==> config.mk <==
export PLATFORM = asap7
export DESIGN_NAME = instr_fetch
export DESIGN_NICKNAME = d
export VERILOG_FILES = /design/src/rtl/instr_fetch.sv
export SDC_FILE = /design/constraint.sdc
export NUM_CORES = 1
export LEC_CHECK = 0
export ABC_AREA = 1
export ABC_CLOCK_PERIOD_IN_PS = 660
export BUFFER_PORTS_ARGS = -buffer_cell BUFx2_ASAP7_75t_R
export CAP_MARGIN = 20
export CELL_PAD_IN_SITES_DETAIL_PLACEMENT = 0
export CELL_PAD_IN_SITES_GLOBAL_PLACEMENT = 1
export CORE_MARGIN = 2
export CORE_UTILIZATION = 40
export CORNER = WC
export CTS_CLUSTER_SIZE = 12
export DETAILED_ROUTE_END_ITERATION = 12
export PLACE_DENSITY = 0.79
export REMOVE_ABC_BUFFERS = 1
export SETUP_SLACK_MARGIN = 50.0
export SLEW_MARGIN = 10
export SYNTH_ARGS = -nofsm -noshare
export SYNTH_HDL_FRONTEND = slang
export SYNTH_SLANG_ARGS = --single-unit
==> constraint.sdc <==
# times in ps, capacitances in fF
create_clock -name clk -period 660 [get_ports clk]
set_input_delay 33 -clock clk [delete_from_list [all_inputs] [get_ports clk]]
set_output_delay 33 -clock clk [all_outputs]
set_load 5 [all_outputs]
==> src/rtl/instr_fetch.sv <==
// rtl/instr_fetch.sv - instruction fetch stage with loadable local instruction memory
//
// Purpose: holds a small program in an internal IMEM_DEPTH x 32 memory and
// streams it, one word per cycle, into a registered output stage with a
// valid/ready handshake. Fetching starts at RESET_PC on a start pulse and
// stops at the first all-zero word or after the last memory word.
//
// Ports:
//   clk          clock, rising edge
//   reset        asynchronous active-high reset (memory contents preserved)
//   load_en      memory write strobe, honoured in IDLE only
//   load_addr    memory word address for the write
//   load_data    instruction word to write
//   start        pulse: begin fetching at RESET_PC (from IDLE or HALT)
//   instr_ready  decode stage accepts instrCode this cycle
//   instrCode    registered instruction word
//   instr_valid  instrCode/pc_out hold a valid, unconsumed instruction
//   pc_out       byte address of the word in instrCode
//   busy         fetching (RUN) or waiting for the last word to drain (DRAIN)
//   halted       program finished, waiting for a restart

module instr_fetch #(
  parameter int unsigned IMEM_DEPTH = 32,
  parameter logic [31:0] RESET_PC   = 32'h0000_0000
) (
  input  logic                          clk,
  input  logic                          reset,
  input  logic                          load_en,
  input  logic [$clog2(IMEM_DEPTH)-1:0] load_addr,
  input  logic [31:0]                   load_data,
  input  logic                          start,
  input  logic                          instr_ready,
  output logic [31:0]                   instrCode,
  output logic                          instr_valid,
  output logic [31:0]                   pc_out,
  output logic                          busy,
  output logic                          halted
);

  localparam int unsigned     AW       = $clog2(IMEM_DEPTH);
  // Low two bits of the start address are dropped: fetches are word aligned.
  localparam logic [31:0]     START_PC = {RESET_PC[31:2], 2'b00};
  localparam logic [AW-1:0]   LAST_IDX = AW'(IMEM_DEPTH - 1);

  typedef enum logic [1:0] {
    IDLE  = 2'd0,
    RUN   = 2'd1,
    DRAIN = 2'd2,
    HALT  = 2'd3
  } state_t;

  state_t state;
  state_t state_next;

  logic [31:0] imem [IMEM_DEPTH];

  logic [31:0] pc;
  logic [31:0] pc_next;
  // primed is cleared on every entry into RUN; the first RUN cycle only sets
  // it, so the first word is presented two edges after start. This also lets
  // a load issued together with start land before that word is read.
  logic        primed;
  logic        primed_next;
  logic [31:0] code_next;
  logic [31:0] pc_out_next;
  logic        valid_next;
  logic        mem_we;

  logic [AW-1:0] pc_idx;
  logic [31:0]   fetch_word;
  logic          advance;
  logic          at_last;

  assign pc_idx     = pc[AW+1:2];
  assign fetch_word = imem[pc_idx];
  assign at_last    = (pc_idx == LAST_IDX);
  // The output register may only be replaced when empty or being consumed.
  assign advance    = !instr_valid || instr_ready;

  assign busy   = (state == RUN) || (state == DRAIN);
  assign halted = (state == HALT);

  // Instruction memory: no reset so a program survives reset.
  always_ff @(posedge clk) begin
    if (mem_we) begin
      imem[load_addr] <= load_data;
    end
  end

  always_ff @(posedge clk or posedge reset) begin
    if (reset) begin
      state <= IDLE;
    end else begin
      state <= state_next;
    end
  end

  always_ff @(posedge clk or posedge reset) begin
    if (reset) begin
      pc          <= START_PC;
      primed      <= 1'b0;
      instrCode   <= 32'h0000_0000;
      pc_out      <= 32'h0000_0000;
      instr_valid <= 1'b0;
    end else begin
      pc          <= pc_next;
      primed      <= primed_next;
      instrCode   <= code_next;
      pc_out      <= pc_out_next;
      instr_valid <= valid_next;
    end
  end

  always_comb begin
    state_next  = state;
    pc_next     = pc;
    primed_next = primed;
    code_next   = instrCode;
    pc_out_next = pc_out;
    valid_next  = instr_valid;
    mem_we      = 1'b0;

    unique case (state)
      IDLE: begin
        mem_we = load_en;
        if (start) begin
          state_next  = RUN;
          pc_next     = START_PC;
          primed_next = 1'b0;
        end
      end

      RUN: begin
        if (!primed) begin
          primed_next = 1'b1;
        end else if (advance) begin
          if (fetch_word == 32'h0000_0000) begin
            // End marker: never presented.
            valid_next = 1'b0;
            state_next = HALT;
          end else begin
            code_next   = fetch_word;
            pc_out_next = pc;
            valid_next  = 1'b1;
            pc_next     = pc + 32'd4;
            if (at_last) begin
              // Last word presented; no wrap back to address 0.
              state_next = DRAIN;
            end
          end
        end
      end

      DRAIN: begin
        if (instr_valid && instr_ready) begin
          valid_next = 1'b0;
          state_next = HALT;
        end
      end

      HALT: begin
        if (start) begin
          state_next  = RUN;
          pc_next     = START_PC;
          primed_next = 1'b0;
        end
      end

      default: begin
        state_next = IDLE;
      end
    endcase
  end

endmodule
# == Yosys cells after proc, flatten, opt, wreduce, memory -nomap -nowiden ==
# Memory sizes are Yosys's and may differ from the RTL's.
# Index checks and enable logic that the tools add are counted.
# word_totals
regBits,100
ramBits,1024
memories,1
# mem_list
name,depth,width,read_ports,rd_ports_with_merged_regs,write_ports,line_no,source
imem,32,32,1,0,1,55,logic [31:0] imem [IMEM_DEPTH];
# op_classes
add_sub_neg,1
n_eq_ne,10
n_mux,22
bitwise,1
reduce_logical,14
# ops
operator,count
32-bit 2-to-1 mux,4
32-bit case mux with 2 select lines,1
"32-bit by 3-bit adder with 32-bit output, second input constant",1
32-bit logical NOT,1
2-bit 2-to-1 mux,6
5-bit AND reduction,2
1-bit 2-to-1 mux,8
4-bit AND reduction,2
"2-bit != test, second input constant",3
2-bit case mux with 3 select lines,1
"5-bit == test, second input constant",1
"2-bit == test, second input constant",2
"2-bit by 1-bit != test with 1-bit output, second input constant",2
1-bit case mux with 2 select lines,2
2-bit nonzero test,2
"3-bit by 2-bit != test with 1-bit output, second input constant",1
"2-bit by 1-bit == test with 1-bit output, second input constant",1
2-bit logical NOT,1
1-bit logical OR,2
2-bit AND reduction,1
2-bit OR reduction,1
1-bit logical AND,1
1-bit logical NOT,1
1-bit NOT,1

# == Depth between registers and ports, before layout ==
# Gate-level depths: netlist of the first run.
# depth
depth_word,6
depth_mapped,19
depth_no_buf,16

# == Least setup slack after synthesis of the first run ==
# Ideal clock, no wire load.
# synth_path
kind,flip-flop to flip-flop
from,reg pc[2]
to,reg pc_out[25]
setup_time_ps,40.3
arrival_ps,638.7
setup_slack_ps,-19.0
path_stages_with_launch,20
cell_sequence,DFFASRHQNx1 -> BUFx6f -> BUFx12f -> NAND2x2 -> BUFx4f -> BUFx3 -> OAI21x1 -> AOI211x1 -> NOR2x1 -> OAI22x1 -> NAND2x1 -> NOR2x1 -> NAND2x1 -> NOR2x1 -> AOI21x1 -> BUFx6f -> NAND2x2 -> BUFx3 -> NAND2x1 -> OAI21x1
# synth_between
elab_chain_cells,4
# synth_rtl
item,line_no,source
from (decl),57,logic [31:0] pc;
from (signal assigned),106,pc <= pc_next;
memory read 32 x 32 bit,-,
32-bit logical NOT,137,if (fetch_word == 32'h0000_0000) begin
1-bit NOT (no source line),-,
4-bit AND reduction (no source line),-,
to (signal assigned),109,pc_out <= pc_out_next;
to (decl),35,"output logic [31:0] pc_out,"
# Every way passes these cells.
# A chain may end at the register's enable or synchronous reset.

# == Final worst setup path of the first run ==
# layout_path
from,reg pc[3]
to,reg pc_out[12]
# Same word-level chain as after synthesis.

==> impl_results.md, run 1 <==
- Final wirelength: 21.3 mm
- Worst-Margin Slew: 264 ps
- Failing checks: negative setup slack
- Area Growth Syn to Fin: 12.5%
- Largest net degree at the start of global routing: 65
- Core area: 2060 um^2
- Final hold vios: 0
- CP Class: flop to flop
- Fraction of layout cells with a size suffix above 1: 0.227
- Antenna diodes: 0
- Clk root buf: BUFx16f
- Post-route clock period utilization: 1.21
- Vias per inst: 7.69
- Critical path endpoint category: flop
- Standard-cell rows: 168
- First-pass GRT wire length: 30.9 mm
- M3 Wirelength: 10.2 mm
- Largest fanout on the critical path: 13
- Die Wd: 49.6 um
- CTS H-Tree Depth: 3
- CTS clock-pin slew for the worst setup and hold paths: 18 ps
- Grt ovf: 0
- Number of global-route vias before repair: 50130
- DRT antenna net count: 0
- Critical Path AT: 893 ps
- Sink Count: 1120
- Placed insts: 7331
- Final HPWL DP: 13.9 mm
- Util after Layout: 0.453
- CP Launch Type: flop
- DRT iter0 DRCs: 1096
- WP data required: 757 ps
- PwrDens: 6720 nW/um^2
- Syn_area_per_cell: 0.124 um^2
- Peak supply drop: 2860 uV
- DRC viols: 0
- Io pins: 109
- Unrepaired setup endpoints after global routing: true
- WHS: 16.5 ps
- Post-synthesis sequential area ratio: 0.403
- Min-delay worst type: primary input to flop
- WL M4: 2.26 mm
- Max-slew violation count: 0
- Final min period: 796 ps
- Non-Filler Instances: 7593
- FMAX: 1.26 GHz
- Setup TNS: -11683 ps
- Count of different cell masters after synthesis: 33
- Drt wl/cell: 2.81 um
- Final WS setup: -136 ps
- Netlist Area Pre-Place: 831 um^2
- Outcome: complete, but fails checks
- CTS max path bufs: 3
- Max Clock Skew: 16.1 ps
- DRT Pass-1 Iters: 4
- Die height: 49.6 um
- Inserted Clock Buffers: 103
- Die area: 2460 um^2
- Final nets: 7184
- Port Buffers: 106
- Total track usage: 0.102
- Final setup viols: 95
- CTS tree: done
- Via count: 58353
- Leakage: 12800 nW
- Skew-Pair Late Insertion Delay: 144 ps
- GP Congestion: 0.580
- Max-Cap Viols: 0
- Starting Density: 0.403
- Slew margin rel.: 0.175
- Synthesis-stage register bit count: 1120
- Syn Inst Count: 6682
- Synth warnings: 1
- WL M2: 8.53 mm
[synthesized netlist by cell type]
cell type    instances  share of area
DFFHQNx1          1024           0.36
NOR2x1             996           0.10
NAND2x1            963           0.10
INVx1              755          0.040
AO21x1             669          0.070
OAI21x1            496          0.070
OA21x2             445          0.055
BUFx2              367          0.032
AOI21x1            250          0.035
AND2x2             214          0.023
DFFASRHQNx1         96          0.044
NAND3x1             90          0.017
BUFx3               85         0.0089
AOI211x1            77          0.016
OAI22x1             43         0.0075
AND3x1              25         0.0026
BUFx6f              18         0.0032
BUFx5               17         0.0024
XOR2x2              16         0.0031
BUFx4f              10         0.0014
BUFx4                7        0.00086
AND4x1               3        0.00037
XNOR2x2              3        0.00058
BUFx12f              2        0.00063
NAND2x2              2        0.00035
NOR2x2               2        0.00035
INVx2                1       0.000070
INVx4                1        0.00011
NOR3x1               1        0.00019
OA211x2              1        0.00014
OR4x1                1        0.00012
TIEHIx1              1       0.000053
TIELOx1              1       0.000053
[cells by family after synthesis]
| logic type | share of synthesized area |
|---|---|
| compound gates | 0.254 |
| buf+inv | 0.0895 |
| xor+xnor | 0.00367 |
| other cells | 0.000105 |
| flops | 0.403 |
| simple gates | 0.250 |
[path summary, 6_finish.rpt]
kind,cells after the start,startpoint,endpoint,slack (ps)
worst max-delay path,18,pc[3],pc_out[12],-136
worst min-delay path,4,load_data[3],imem[8][3],16
worst max register to register,18,pc[3],pc_out[12],-136
worst min register to register,1,pc[7],pc_out[7],88
max in group asynchronous,6,reset,pc_out[26],547
min in group asynchronous,6,reset,pc_out[13],23
[critical path: stages, from the launching register on]
cell and delay (ps):
DFFASRHQNx1 102, BUFx3 52, BUFx6f 48, BUFx5 59, OAI21x1 26, NOR2x1 22
OAI21x1 21, NAND3x1 36, OAI22x1 40, NAND2x1 28, NOR2x1 34, NAND2x1 39
NOR2x2 31, AOI21x1 39, NAND2x2 29, BUFx6f 44, BUFx12f 33, BUFx12f 29
OAI21x1 18
[per-stage QoR]
step | setup WS (ps) | power, W | cell area, um^2
floorplan | -5952 | 0.00378 | 794
detailed placement | -165 | 0.00431 | 867
CTS | -123 | 0.00626 | 931
global route | -149 | 0.00646 | 935
finish | -136 | 0.00628 | 935
global placement | -157 | 0.00430 | 867
[registers in the layout, indices dropped and copies added, names as in the netlist]
name,count
state,2
imem,1024
instr_valid,1
pc,30
primed,1
instrCode,32
pc_out,30
[placed cells by master, fill, tap and decap left out, types with 80 or more instances in the layout]
cell and n:
AND2x2 213, AO21x1 669, AOI21x1 250, BUFx2 470, BUFx24 95, BUFx3 80, BUFx6f 144, DFFASRHQNx1 96
DFFHQNx1 1024, INVx1 746, NAND2x1 933, NAND3x1 89, NOR2x1 993, OA21x2 445, OAI21x1 496, TIEHIx1 96
[what timing repair did]
item | 4_1_cts | 5_1_grt
hold buffers | 82 | 0
setup endpoints to repair | 95 | 106
cloned | 1 | 3
hold endpoints to repair | 444 | 0
pin swaps | 56 | 10
setup buffers | 30 | 11
[per-layer routing]
| layer | part of all wire | vias up | global-route usage |
|---|---|---|---|
| M7 | 0 | - | 0 |
| M6 | 0 | 0 | 0 |
| M5 | 0.015 | 2 | 0.0134 |
| M4 | 0.11 | 269 | 0.0185 |
| M3 | 0.48 | 3313 | 0.208 |
| M2 | 0.40 | 32912 | 0.256 |
| M1 | - | 21857 | - |
[where the power goes]
| group | switching, W | internal [W] |
|---|---|---|
| logic | 0.00127 | 0.000953 |
| registers | 0.000120 | 0.00206 |
| clock network | 0.000624 | 0.00124 |
[layout make-up]
cell class                      instances  area (um^2)
Fill cell                           10008         1130
Multi-Input combinational cell       4297          424
Sequential cell                      1120          335
Timing Repair Buffer                  765         77.8
Clock buffer                          128         46.2
Inverter                              757         33.6
Tap cell                              421         12.3
Tie cell                               98         4.29
Clock inverter                          7         1.90
No activity file was read; power rests on OpenSTA's default activity.
==> run 2: changes to the inputs <==
--- a/config.mk
+++ b/config.mk
@@ -11,12 +11,14 @@
 export CAP_MARGIN = 20
 export CELL_PAD_IN_SITES_DETAIL_PLACEMENT = 0
 export CELL_PAD_IN_SITES_GLOBAL_PLACEMENT = 1
+export CORE_ASPECT_RATIO = 0.7
 export CORE_MARGIN = 2
 export CORE_UTILIZATION = 40
 export CORNER = WC
 export CTS_CLUSTER_SIZE = 12
 export DETAILED_ROUTE_END_ITERATION = 12
 export PLACE_DENSITY = 0.79
+export RECOVER_POWER = 100
 export REMOVE_ABC_BUFFERS = 1
 export SETUP_SLACK_MARGIN = 50.0
 export SLEW_MARGIN = 10
==> run 2 against run 1 <==
Compared with the run above: the flow finishes with violations (max-slew violations, negative setup slack); register-to-register slack is essentially flat; sequential power is essentially flat; critical endpoint is now pc_out[2]; first-iteration DRC count shrank 5.7%; final cell count grew 0.79%; core utilization grew 0.43 points; fmax shrank 0.15%; power grew 1.6%; clock skew grew 0.63 ps; global-route usage grew 0.11 points; flip-flop and latch count is the same; clock power grew 3%.
==> impl_results.md, run 2 (synthesis results as in run 1) <==
- Critical path endpoint category: flop
- Total track usage: 0.104
- Vias per inst: 7.73
- Worst-Margin Slew: 484 ps
- CTS max path bufs: 3
- Final setup viols: 95
- First-pass GRT wire length: 31.4 mm
- Skew-Pair Late Insertion Delay: 144 ps
- Final hold vios: 0
- Internal Power: 0.00435 W
- FF/Latch Area: 335 um^2
- Clock network power share: 0.303
- DRT Pass-1 Iters: 4
- Clk root buf: BUFx16f
- Peak supply drop: 4630 uV
- DRT iter0 DRCs: 1033
- Final min period: 797 ps
- Largest net degree at the start of global routing: 53
- Final nets: 7243
- Max reg flops: 1024
- Largest fanout on the critical path: 7
- DRC viols: 0
- Placed insts: 7363
- Die area: 2460 um^2
- Crit path depth: 20
- Io pins: 109
- Die Wd: 58.5 um
- Inserted Clock Buffers: 103
- Via count: 59171
- GP Congestion: 0.576
- Combined buffer and inverter count along the critical path: 7
- Max-Cap Viols: 0
- Switching power: 0.00202 W
- Core area: 2060 um^2
- Outcome: complete, but fails checks
- Final WS setup: -137 ps
- Comb power frac: 0.356
- Critical Path AT: 900 ps
- Grt ovf: 0
- Commonest non-fill, non-tap cells in the layout: DFFHQNx1 (1024), NOR2x1 (992), NAND2x1 (929), INVx1 (747), AO21x1 (669)
- Drt wl/cell: 2.84 um
- Max-slew violation count: 665
- Area Growth Syn to Fin: 13.0%
- Number of global-route vias before repair: 50855
- Final wirelength: 21.8 mm
- Non-Filler Instances: 7653
- Sink Count: 1120
- FF-to-FF path depth: 20
- Final HPWL DP: 14.4 mm
- Leakage: 12800 nW
- FILL cells: 9964
- CP Class: flop to flop
- PwrDens: 6790 nW/um^2
- Setup TNS: -11577 ps
- Registers with the most flip-flops: imem x1024, instrCode x32
- Cell family with most CP delay: simple AND/OR/NAND/NOR gates
- WP data required: 763 ps
- FMAX: 1.25 GHz
- CTS H-Tree Depth: 3
- Most common cell after layout, fill and taps aside: DFFHQNx1
- Unrepaired setup endpoints after global routing: true
- Sequential Power Share: 0.341
- Crit path cell chain: BUFx6f, INVx13, BUFx12f, BUFx12f, BUFx4f, NAND2x1, AOI21x1, OAI21x1, NAND3x1, OAI22x1, NAND2x1, NOR2x1, NAND2x2, NOR2x2, AOI21x1, NAND2x2, BUFx6f, BUFx12f, NAND2x1, AND2x2
- CTS tree: done
- Slew margin rel.: -0.512
- Max Clock Skew: 16.7 ps
- Min-delay worst type: primary input to flop
- Starting Density: 0.404
- Standard-cell rows: 140
- Area occupied by multi-input gates: 424 um^2
- Slowest library cell on the worst path: DFFASRHQNx1
- Switching Share: 0.317
- Worst Hold Depth: 4
- CTS clock-pin slew for the worst setup and hold paths: 18 ps
- Die height: 42.1 um
- Setup slack, reg-to-reg: -137 ps
- DRT antenna net count: 0
- Failing checks: max-slew violations, negative setup slack
- Post-route clock period utilization: 1.21
- Fraction of layout cells with a size suffix above 1: 0.234
- CP Launch Type: flop
- Crit-path max cell delay: 104 ps
- Biggest register: imem
- Antenna diodes: 0
- Port Buffers: 106
==> run 2: final timing paths <==
kind                               start       endpoint
max                                pc[2]      pc_out[2]
min                        load_data[30]    imem[8][30]
max reg2reg                        pc[2]      pc_out[2]
min reg2reg                       pc[26]     pc_out[26]
max in group asynchronous          reset  instrCode[26]
min in group asynchronous          reset         pc[11]
==> run 2: metal layers <==
layer	part of all wire	wire (um)	global-route usage
M7	0	0	0
M6	0.000092	2	0
M5	0.016	340	0.0122
M4	0.11	2450	0.0203
M3	0.46	9940	0.200
M2	0.41	9020	0.271
==> run 2: metrics by stage <==
step / utilization / hold WS [ps] / power (W) / setup WS [ps] / cell area, um^2
after floorplan: - / 50.1 / 0.00378 / -5952 / 794
after global placement: 0.424 / 85.1 / 0.00428 / -153 / 871
after detailed placement: 0.424 / 87.0 / 0.00430 / -148 / 871
after CTS: 0.457 / 0.0215 / 0.00635 / -121 / 940
after global routing: 0.457 / 7.21 / 0.00656 / -156 / 939
final: 0.457 / 14.8 / 0.00638 / -137 / 939
==> run 2: area by class of cell <==
type / instances / area share
multi-input cells: 4297 / 0.451
repair buffers: 824 / 0.0857
clock buffers: 132 / 0.0520
inverters: 757 / 0.0357
flip-flops and latches: 1120 / 0.357
well taps: 422 / 0.0131
clock inverters: 3 / 0.000900
tie cells: 98 / 0.00456
==> run 2: repair_timing <==
item / CTS / global route
endpoints found under the setup margin: 95 / 95
setup buffers: 45 / 14
cloned: 6 / 5
pin swaps: 43 / 14
hold buffers: 85 / 0
hold endpoints to repair: 461 / 0
==> run 2: power by group through the flow <==
| stage | combinational, W | clock, W | sequential [W] |
|---|---|---|---|
| 2_1_floorplan | 0.00152 | 0 | 0.00227 |
| 3_3_place_gp | 0.00206 | 0 | 0.00222 |
| 3_5_place_dp | 0.00207 | 0 | 0.00222 |
| 4_1_cts | 0.00223 | 0.00193 | 0.00218 |
| 5_1_grt | 0.00238 | 0.00199 | 0.00219 |
| 6_report | 0.00227 | 0.00193 | 0.00218 |
==> run 2: tightest hold or removal path, cell delays in order <==
cell and delay, ps:
BUFx2 24, BUFx2 31, BUFx2 42, OA21x2 40
==> run 3: changes to the inputs <==
--- a/config.mk
+++ b/config.mk
@@ -5,7 +5,6 @@
 export SDC_FILE = /design/constraint.sdc
 export NUM_CORES = 1
 export LEC_CHECK = 0
-export ABC_AREA = 1
 export ABC_CLOCK_PERIOD_IN_PS = 660
 export BUFFER_PORTS_ARGS = -buffer_cell BUFx2_ASAP7_75t_R
 export CAP_MARGIN = 20
@@ -13,11 +12,11 @@
 export CELL_PAD_IN_SITES_GLOBAL_PLACEMENT = 1
 export CORE_ASPECT_RATIO = 0.7
 export CORE_MARGIN = 2
-export CORE_UTILIZATION = 40
+export CORE_UTILIZATION = 46
 export CORNER = WC
 export CTS_CLUSTER_SIZE = 12
 export DETAILED_ROUTE_END_ITERATION = 12
-export PLACE_DENSITY = 0.79
+export PLACE_DENSITY = 0.88
 export RECOVER_POWER = 100
 export REMOVE_ABC_BUFFERS = 1
 export SETUP_SLACK_MARGIN = 50.0
==> run 3 against run 2 <==
Compared with the run above: the run still ends with max-slew violations, negative setup slack unresolved; core utilization grew 6.7 points; power shrank 5.0%; wire length shrank 7.0%; sequential share of layout area grew 3.9 points; non-clock buffer count shrank 58; critical path type unchanged; critical endpoint is now pc[6]; largest cell class unchanged; largest power group unchanged.
==> impl_results.md, run 3 <==
- Skew-Pair Late Insertion Delay: 140 ps
- Max-Cap Viols: 0
- Max Clock Skew: 15.5 ps
- Final hold vios: 0
- Leakage: 11300 nW
- Number of global-route vias before repair: 46621
- PwrDens: 7160 nW/um^2
- Critical Path AT: 947 ps
- CP Class: flop to flop
- Commonest non-fill, non-tap cells in the layout: AO21x1 (1359), NOR2x1 (1060), DFFHQNx1 (1024), BUFx2 (564), AND2x2 (326)
- Total track usage: 0.117
- Grt ovf: 0
- CP Launch Type: flop
- Area occupied by multi-input gates: 365 um^2
- RR Endpoint: pc[6]
- CTS H-Tree Depth: 3
- First-pass GRT wire length: 28.8 mm
- Final setup viols: 95
- GP Congestion: 0.594
- Count leader, synth: AO21x1
- Util after Layout: 0.524
- Drt wl/cell: 3.07 um
- Failing checks: max-slew violations, negative setup slack
- Syn Inst Count: 5839
- Die height: 37.8 um
- Largest fanout on the critical path: 65
- M4 usage: 0.0329
- Critical path endpoint category: flop
- Worst-Margin Slew: 383 ps
- Post-synthesis sequential area ratio: 0.445
- Top-area cell type share of the netlist area: 0.397
- M2 GRT Util: 0.300
- Largest net degree at the start of global routing: 66
- Post-route clock period utilization: 1.28
- Outcome: complete, but fails checks
- DRC viols: 0
- DRT iter0 DRCs: 1377
- CTS clock-pin slew for the worst setup and hold paths: 18 ps
- Final nets: 6290
- Unrepaired setup endpoints after global routing: true
- Registers with the most flip-flops: imem x1024, instrCode x32
- DRT Pass-1 Iters: 7
- Inserted Clock Buffers: 103
- Synth warnings: 1
- FMAX: 1.18 GHz
- Standard-cell rows: 124
- Final WS setup: -187 ps
- CTS tree: done
- Io pins: 109
- Synthesis-stage register bit count: 1120
- CP dominant cell by count: BUFx3
- Fraction of layout cells with a size suffix above 1: 0.248
- Count of different cell masters after synthesis: 39
- Peak supply drop: 4430 uV
- Area Growth Syn to Fin: 12.5%
- Yosys top cell by area: DFFHQNx1
- DRT antenna net count: 0
- Netlist Area Pre-Place: 753 um^2
- Synth top area cells: DFFHQNx1 (40%), AO21x1 (16%), NOR2x1 (12%)
- Vias per inst: 8.40
- Via count: 55363
- Max reg flops: 1024
- Setup crit end: pc[6]
- Starting Density: 0.466
- Max-slew violation count: 267
- CTS max path bufs: 3
- WP data required: 760 ps
- Slowest library cell on the worst path: DFFASRHQNx1
- Pre-CTS setup slack: -192 ps
- Most Crowded Layer GR: M2
- Final HPWL DP: 12.7 mm
- Worst r2r src: pc[2]
- Commonest cells in the synthesized netlist: AO21x1 (1360), NOR2x1 (1061), DFFHQNx1 (1024)
- FILL cells: 7534
- Synth Flop Type: DFFHQNx1
- Sink Count: 1120
- Syn_area_per_cell: 0.129 um^2
- Crit-path max cell delay: 99 ps
- Biggest register: imem
- Clk root buf: BUFx16f
- Antenna diodes: 0
- Setup slack, reg-to-reg: -187 ps
- Port Buffers: 106
- FF-to-FF path depth: 13
- FF/Latch Area: 335 um^2
- Crit path cell chain: BUFx3, BUFx3, BUFx16f, OA211x2, OR3x1, AND3x1, OR3x2, BUFx3, AOI22x1, AND5x1, AO31x2, OA21x2, OA31x2
- Design area: 847 um^2
- Die Wd: 52.4 um
- Setup TNS: -15637 ps
- Worst Setup SP: pc[2]
- Placed instance area: 786 um^2
- Synth async-reset ratio: 0.0857
- Final min period: 847 ps
- Die area: 1980 um^2
- Routing usage on M3: 0.219
- Most common cell after layout, fill and taps aside: AO21x1
- Core area: 1620 um^2
- Slew margin rel.: -0.196
- Final wirelength: 20.2 mm
- Min-delay worst type: primary input to flop
-- run 3: changes by cell type in the layout (fill, tap and decap cells not counted), sizes merged, moves of 71 or more --
cell and delta:
NAND3 -87, OAI21 -455, AO21 +691, OA211 +220, OR3 +157, OA21 -398
AOI21 -213, AOI211 -71, AND2 +117, NAND2 -727, INV -455
-- run 3: power by group --
part           switching (W)  internal, W  total, W
Clock               0.000621      0.00123   0.00185
Combinational        0.00121      0.00104   0.00226
Sequential          0.000100      0.00185   0.00195
Total                0.00193      0.00413   0.00607
-- run 3: what timing repair did --
item | in CTS | in global routing
endpoints found under the hold margin | 1065 | 0
cloned | 14 | 10
hold buffers | 41 | 0
pin swaps | 17 | 25
setup buffers | 15 | 12
endpoints found under the setup margin | 95 | 96
-- run 3: metrics by stage --
stage                     power (W)  std cells  hold slack (ps)
after floorplan             0.00313       5375             45.7
after global placement      0.00402       6362             79.5
after detailed placement    0.00403       6362             80.2
after CTS                   0.00598       6567             1.42
after global routing        0.00620       6589             13.0
final                       0.00607       6589             15.0
-- run 3: worst min-delay path by stage --
| stage | startpoint | to | slack, ps | cells past startpoint |
|---|---|---|---|---|
| 2_1_floorplan | load_data[10] | imem[10][10] | 46 | 1 |
| 3_3_place_gp | reset | pc_out[27] | 80 | 2 |
| 3_5_place_dp | reset | pc_out[27] | 80 | 2 |
| 4_1_cts | load_data[27] | imem[11][27] | 1 | 3 |
| 5_1_grt | load_data[11] | imem[24][11] | 13 | 3 |
| 6_report | load_data[0] | imem[9][0] | 15 | 3 |
-- run 3: critical path: cells and delay by family (launching register included) --
kind                   cells  cell delay [ps]
buffers and inverters      4              152
DFF                        1               99
AOI/OAI and AO/OA          5              295
and+or+nand+nor            4              210
-- run 3: metal layers --
| layer | vias to the layer above | routed length (um) | share of wire |
|---|---|---|---|
| M6 | 6 | 5 | 0.00025 |
| M5 | 12 | 504 | 0.025 |
| M4 | 442 | 3110 | 0.15 |
| M2 | 30224 | 7560 | 0.37 |
| M7 | - | 4 | 0.00020 |
| M1 | 20216 | - | - |
| M3 | 4463 | 9060 | 0.45 |
-- run 3: layout make-up --
type | count | share of cell area
Multi-Input combinational cell | 3857 | 0.431
Sequential cell | 1120 | 0.395
Timing Repair Buffer | 766 | 0.0853
Clock buffer | 128 | 0.0541
Inverter | 301 | 0.0159
Tap cell | 311 | 0.0107
Tie cell | 98 | 0.00506
Clock inverter | 7 | 0.00286
Timing Repair inverter | 1 | 0.000138
-- run 3: logic make-up after synthesis --
| group | synth area share |
|---|---|
| simple gates | 0.229 |
| buf+inv | 0.0719 |
| xor+xnor | 0.000213 |
| other cells | 0.000116 |
| flops | 0.445 |
| compound gates | 0.254 |
